File: src/rtl/spec_free_list_pkg.sv
// Shared pipeline package for the rename stage.
// Holds the physical register file size, the preg index type used by the
// rename table, the architectural free list and the speculative free list,
// and a small modular-add helper for circular pointers.
// Lane counts are compile-time macros; defaults are given here when the
// build does not supply them.

`ifndef DECODE_WIDTH
`define DECODE_WIDTH 4
`endif
`ifndef COMMIT_WIDTH
`define COMMIT_WIDTH 4
`endif

package spec_free_list_pkg;

  localparam int PHY_REG_NUM = 64;
  localparam int PREG_W      = $clog2(PHY_REG_NUM);
  localparam int CNT_W       = $clog2(PHY_REG_NUM + 1);

  typedef logic [PREG_W-1:0] preg_t;

  // base + off modulo n, for base < n and off <= n (one correction suffices).
  function automatic int unsigned wrap_add(int unsigned base, int unsigned off,
                                           int unsigned n);
    int unsigned s;
    s = base + off;
    return (s >= n) ? (s - n) : s;
  endfunction

endpackage

File: src/rtl/spec_free_list_prefix_popcount.sv
// prefix_popcount: for each lane i, the number of set valid bits in lanes
// strictly below i (the lane's slot offset), plus the total popcount.
// Ports:
//   valid  [N]          per-lane request bits
//   offset [N] x OW     exclusive prefix count per lane
//   total  OW           popcount of all lanes

`ifndef DECODE_WIDTH
`define DECODE_WIDTH 4
`endif

module prefix_popcount #(
  parameter int N  = 4,
  parameter int OW = $clog2(N + 1)
) (
  input  logic [N-1:0]         valid,
  output logic [N-1:0][OW-1:0] offset,
  output logic [OW-1:0]        total
);

  logic [OW-1:0] run;

  always_comb begin
    run    = '0;
    offset = '0;
    for (int i = 0; i < N; i++) begin
      offset[i] = run;
      run       = run + OW'(valid[i]);
    end
    total = run;
  end

endmodule

File: src/rtl/spec_free_list.sv
// spec_free_list: speculative free list of physical registers.
// A circular buffer of preg ids with registered head/tail/count. Decode lanes
// pop pregs from head (non-contiguous valid lanes are packed), commit lanes
// push released pregs at tail. A flush reloads the pointers and count from
// the architectural free list's next-state values.
// Ports:
//   clk, rst        clock, synchronous active-high reset
//   flush_i         restore pointers/count from arch_*_i
//   alloc_valid_i   per-lane allocation request
//   alloc_ready_o   enough entries for any request pattern (registered count)
//   alloc_preg_o    allocated preg per lane (same cycle)
//   free_valid_i    per-lane release
//   free_preg_i     released preg per lane
//   arch_head_i, arch_tail_i, arch_cnt_i   committed state (next-value)
//   free_cnt_o      current speculative free count

`ifndef DECODE_WIDTH
`define DECODE_WIDTH 4
`endif
`ifndef COMMIT_WIDTH
`define COMMIT_WIDTH 4
`endif

module spec_free_list
  import spec_free_list_pkg::wrap_add;
#(
  parameter int PHY_REG_NUM = spec_free_list_pkg::PHY_REG_NUM
) (
  input  logic                                              clk,
  input  logic                                              rst,
  input  logic                                              flush_i,
  input  logic [`DECODE_WIDTH-1:0]                          alloc_valid_i,
  output logic                                              alloc_ready_o,
  output logic [`DECODE_WIDTH-1:0][$clog2(PHY_REG_NUM)-1:0] alloc_preg_o,
  input  logic [`COMMIT_WIDTH-1:0]                          free_valid_i,
  input  logic [`COMMIT_WIDTH-1:0][$clog2(PHY_REG_NUM)-1:0] free_preg_i,
  input  logic [$clog2(PHY_REG_NUM)-1:0]                    arch_head_i,
  input  logic [$clog2(PHY_REG_NUM)-1:0]                    arch_tail_i,
  input  logic [$clog2(PHY_REG_NUM+1)-1:0]                  arch_cnt_i,
  output logic [$clog2(PHY_REG_NUM+1)-1:0]                  free_cnt_o
);

  localparam int DW  = `DECODE_WIDTH;
  localparam int CW  = `COMMIT_WIDTH;
  localparam int PW  = $clog2(PHY_REG_NUM);
  localparam int NW  = $clog2(PHY_REG_NUM + 1);
  localparam int AOW = $clog2(DW + 1);
  localparam int FOW = $clog2(CW + 1);

  logic [PW-1:0] buf_reg [PHY_REG_NUM];
  logic [PW-1:0] head_reg, head_next;
  logic [PW-1:0] tail_reg, tail_next;
  logic [NW-1:0] cnt_reg, cnt_next;

  logic [DW-1:0][AOW-1:0] alloc_off;
  logic [AOW-1:0]         alloc_total;
  logic [CW-1:0][FOW-1:0] free_off;
  logic [FOW-1:0]         free_total;
  logic [CW-1:0][PW-1:0]  waddr;
  logic                   fire;

  prefix_popcount #(.N(DW), .OW(AOW)) u_alloc_pop (
    .valid  (alloc_valid_i),
    .offset (alloc_off),
    .total  (alloc_total)
  );

  prefix_popcount #(.N(CW), .OW(FOW)) u_free_pop (
    .valid  (free_valid_i),
    .offset (free_off),
    .total  (free_total)
  );

  // Ready looks only at the registered count so it never loops back through
  // the decode lanes' valid logic.
  assign alloc_ready_o = (cnt_reg >= NW'(DW)) & ~flush_i;
  assign fire          = alloc_ready_o & (|alloc_valid_i);
  assign free_cnt_o    = cnt_reg;

  genvar gi;

  // Read ports see the buffer before this cycle's writes, so a preg freed
  // now is only handed out from the next cycle on.
  generate
    for (gi = 0; gi < DW; gi++) begin : g_rd
      assign alloc_preg_o[gi] =
        buf_reg[PW'(wrap_add(32'(head_reg), 32'(alloc_off[gi]), PHY_REG_NUM))];
    end
    for (gi = 0; gi < CW; gi++) begin : g_wa
      assign waddr[gi] =
        PW'(wrap_add(32'(tail_reg), 32'(free_off[gi]), PHY_REG_NUM));
    end
  endgenerate

  always_comb begin
    head_next = PW'(wrap_add(32'(head_reg), fire ? 32'(alloc_total) : 32'd0,
                             PHY_REG_NUM));
    tail_next = PW'(wrap_add(32'(tail_reg), 32'(free_total), PHY_REG_NUM));
    cnt_next  = cnt_reg + NW'(free_total) - (fire ? NW'(alloc_total) : NW'(0));
    if (flush_i) begin
      head_next = arch_head_i;
      tail_next = arch_tail_i;
      cnt_next  = arch_cnt_i;
    end
  end

  always_ff @(posedge clk) begin
    if (rst) begin
      head_reg <= '0;
      tail_reg <= '0;
      cnt_reg  <= NW'(PHY_REG_NUM);
    end else begin
      head_reg <= head_next;
      tail_reg <= tail_next;
      cnt_reg  <= cnt_next;
    end
  end

  // Buffer writes happen even in a flush cycle: they are committed releases
  // already reflected in the architectural state being restored.
  always_ff @(posedge clk) begin
    if (rst) begin
      for (int i = 0; i < PHY_REG_NUM; i++) begin
        buf_reg[i] <= PW'(i);
      end
    end else begin
      for (int j = 0; j < CW; j++) begin
        if (free_valid_i[j]) begin
          buf_reg[waddr[j]] <= free_preg_i[j];
        end
      end
    end
  end

`ifndef SYNTHESIS
  always_ff @(posedge clk) begin
    if (!rst) begin
      assert (cnt_reg <= NW'(PHY_REG_NUM));
      assert (!fire || (cnt_reg >= NW'(alloc_total)));
    end
  end
`endif

endmodule
File: config.mk
export PLATFORM = ihp-sg13g2
export DESIGN_NAME = spec_free_list
export DESIGN_NICKNAME = d
export VERILOG_FILES = /design/src/rtl/spec_free_list_pkg.sv /design/src/rtl/spec_free_list_prefix_popcount.sv /design/src/rtl/spec_free_list.sv
export SDC_FILE = /design/constraint.sdc
export NUM_CORES = 2
export LEC_CHECK = 0
export BUFFER_PORTS_ARGS = -buffer_cell sg13g2_buf_2
export CORE_AREA = 20 20 317 541
export DETAILED_ROUTE_END_ITERATION = 16
export DIE_AREA = 0 0 337 561
export GPL_TIMING_DRIVEN = 0
export PLACE_DENSITY = 0.76
export SLEW_MARGIN = 10
export SYNTH_ARGS = -nofsm -noshare
export SYNTH_HDL_FRONTEND = slang
export SYNTH_SLANG_ARGS = --single-unit
File: constraint.sdc
create_clock -name clk -period 3.4 [get_ports clk]
set_input_delay 0.68 -clock clk [delete_from_list [all_inputs] [get_ports clk]]
set_output_delay 0.68 -clock clk [all_outputs]
set_load 0.01 [all_outputs]
==> run_results.csv <==
group,metric,value,unit
pwr,power,17400,uW
clocking,clk_pin_slew_worst_paths,0.03,ns
synthesis,ys_seq_area_share,25.9,%
floorplan,die_w,337,um
floorplan,initial_utilization,49.7,%
min_path,hold_depth,2,
worst_setup_path,r2r_slack,0.27,ns
clocking,clk_latency,0.32,ns
worst_setup_path,startpoint_type,"input port",
timing,setup-tns-final,-3.54,ns
final_layout,syn2layout_area_growth,18.2,%
min_path,whs_endpoint,"buf_reg[29][1]",
clocking,numCtsBuffers,60,
timing,slew_viol_final,0,
worst_setup_path,crit_family,"buffers and inverters",
final_layout,finalNetCount,6058,
global_routing,antenna_found_initial,5,
clocking,cts_max_path_buffers,3,
worst_setup_path,reg2regPathDepth,15,
drt,viasPerCell,9.52,
timing,drv_fanout,1,
global_routing,grt_pass1_vias,45930,
final_layout,stdcell_count,6013,
drt,drc,0,
floorplan,dieArea,189000,um2
pwr,p_per_area,192,nW/um2
timing,hold_viol,0,
worst_setup_path,path_cells,"buf_8 -> buf_4 -> buf_2 -> xnor2_1 -> buf_8 -> xnor2_1 -> buf_8 -> buf_16 -> buf_8 -> buf_8 -> mux4_1 -> a22oi_1 -> and4_2 -> a22oi_1 -> nand2_2 -> buf_8",
global_routing,grt_max_degree,9,
clocking,cts_hold_buf,0,
worst_setup_path,crit_required,2.72,ns
final_layout,layout_commonest_cell,"buf_1",
floorplan,num_rows,137,
status,violations,"max-fanout violations, negative setup slack",
global_routing,grt_usage,27.0,%
clocking,clock_sinks,403,
drt,wl,421,mm
worst_setup_path,cpMostUsedCell,"buf_8",
global_routing,grt_pass1_wl,513,mm
worst_setup_path,path_max_fanout,8,
timing,slew_headroom,62.6,%
timing,fin_hold_ws,0.375,ns
synthesis,synth_ff_type,"dfrbpq_1",
placement,dp_cells,5849,
placement,gp_congestion,0.847,
drt,ant_nets,0,
synthesis,synth_top_area_share,25.9,%
drt,first_pass_iters,16,
worst_setup_path,timing.rr.end,"buf_reg[47][4]",
timing,setup_viol,20,
worst_setup_path,slowest_delay,0.51,ns
worst_setup_path,cp-end-kind,"output pin",
placement,numPortBuffers,52,
synthesis,ys_warn_count,1,
timing,setup_ws,-0.538,ns
clocking,cts_tree,"done",
worst_setup_path,crit_cells,16,
drt,wl_per_cell,70.1,um
timing,period_minus_slack,3.94,ns
pwr,p_leak,4.66,uW
worst_setup_path,critical_path_class,"in -> out",
timing,rsz0062_at_grt,"yes",
placement,dp.final_hpwl,328,mm
global_routing,grt_overflow,0,
synthesis,synth_top_area_cell,"dfrbpq_1",
worst_setup_path,r2r-start,"tail_reg[2]",
drt,drt_iter0_markers,12294,
floorplan,tapCellCount,0,
worst_setup_path,cp_data_arrival_time,3.26,ns
final_layout,largest_reg_flops,384,
timing,finalCritPeriodShare,116,%
floorplan,core_area,154000,um2
final_layout,final_cell_mix,"buf_1, nand2_1, mux4_1",
drt,vias,57225,
min_path,hold_path_class,"reg -> reg",
synthesis,synth_cell_type_count,40,
clocking,htree_levels,3,
worst_setup_path,cp_slowest_cell,"a22oi_1",
timing,fmax,0.254,GHz
status,run_status,"complete, but fails checks",
floorplan,ios,86,
timing,fin_skew,0.0104,ns
min_path,min-delay-start,"buf_reg[29][1]",
synthesis,syn_inst,5048,
worst_setup_path,crit_buf_inv,9,
synthesis,synthTopCellsByArea,"dfrbpq_1, mux4_1, buf_1",
final_layout,drive_gt1_share,13.0,%
synthesis,synthesis.area,76300,um2
synthesis,ys_seq_elements,403,
floorplan,die_h,561,um
timing,worst_pin_slew,0.938,ns
synthesis,syn_avg_cell_area,15.1,um2
flow_run,cap_violations,0,
clocking,cts_root_buf,"buf_16",
placement,place_ws,-1.42,ns
pwr,peakVddDrop,7270,uV
## where the power goes
part           switching (uW)  total (uW)  internal, uW
Sequential               49.7        6330          6280
Combinational            3620        6570          2950
Clock                    1640        4460          2820
## how the worst max path moves through the flow
stage                     start                to  slack (ns)
4_1_cts        alloc_valid_i[2]  alloc_preg_o[23]       -0.27
3_3_place_gp   alloc_valid_i[1]  alloc_preg_o[23]       -0.47
5_1_grt        alloc_valid_i[0]  alloc_preg_o[21]       -0.46
6_report       alloc_valid_i[1]  alloc_preg_o[21]       -0.54
2_1_floorplan  alloc_valid_i[0]  alloc_preg_o[12]        0.49
3_5_place_dp   alloc_valid_i[0]  alloc_preg_o[18]       -1.42
## area by class of cell
type	instances	area, um2
Clock buffer	66	2990
Timing Repair Buffer	497	6680
Fill cell	7805	63400
Tie cell	403	2920
Multi-Input combinational cell	3308	45200
Buffer	1017	11000
Sequential cell	403	19700
Inverter	314	1720
Antenna cell	5	27.2
## layer usage
| metal | global-route usage [%] | share of wire, % | up-vias | routed length (um) |
|---|---|---|---|---|
| Metal1 | - | - | 20276 | - |
| Metal2 | 49.1 | 31 | 25499 | 129000 |
| Metal3 | 32.4 | 31 | 7890 | 132000 |
| Metal4 | 30.4 | 33 | 3560 | 140000 |
| Metal5 | 0.701 | 5.0 | - | 21200 |
## what timing repair did
action	CTS	global route
pin swaps	37	46
cloned	0	0
setup buffers	50	52
gates resized for setup	416	161
setup endpoints to repair	24	24
## cells in the mapped netlist (25+ instances only)
master and instances:
inv_1 310, buf_2 184, o21ai_1 323, buf_8 72
nand2_1 614, nor3_1 84, or2_1 64, buf_1 673
nand4_1 145, mux4_1 426, a21oi_1 129, a221oi_1 243
nor2b_1 38, and2_1 55, buf_4 84, a22oi_1 349
mux2_1 92, nand2b_1 88, nor2_1 382, a21o_1 25
xnor2_1 49, nand3_1 47, nor4_2 45, dfrbpq_1 403
## worst min-delay path: stages (launching register included)
cell      delay, ns
dfrbpq_1       0.20
nand2_1        0.06
nand4_1        0.07
## per-stage QoR
stage	cell area [um2]	utilization, %
2_1_floorplan	79300	-
3_3_place_gp	79700	51.9
3_5_place_dp	82300	53.5
4_1_cts	88100	57.4
5_1_grt	90200	58.7
6_report	90200	58.7
## cells by family after synthesis
group | after synthesis | synth area share [%]
simple gates | 1661 | 19.0
buf+inv | 1336 | 15.2
compound gates | 1070 | 15.4
mux | 518 | 23.5
flops | 403 | 25.9
xor+xnor | 59 | 1.12
other cells | 1 | 0.00951
No activity file was read; power rests on OpenSTA's default activity.
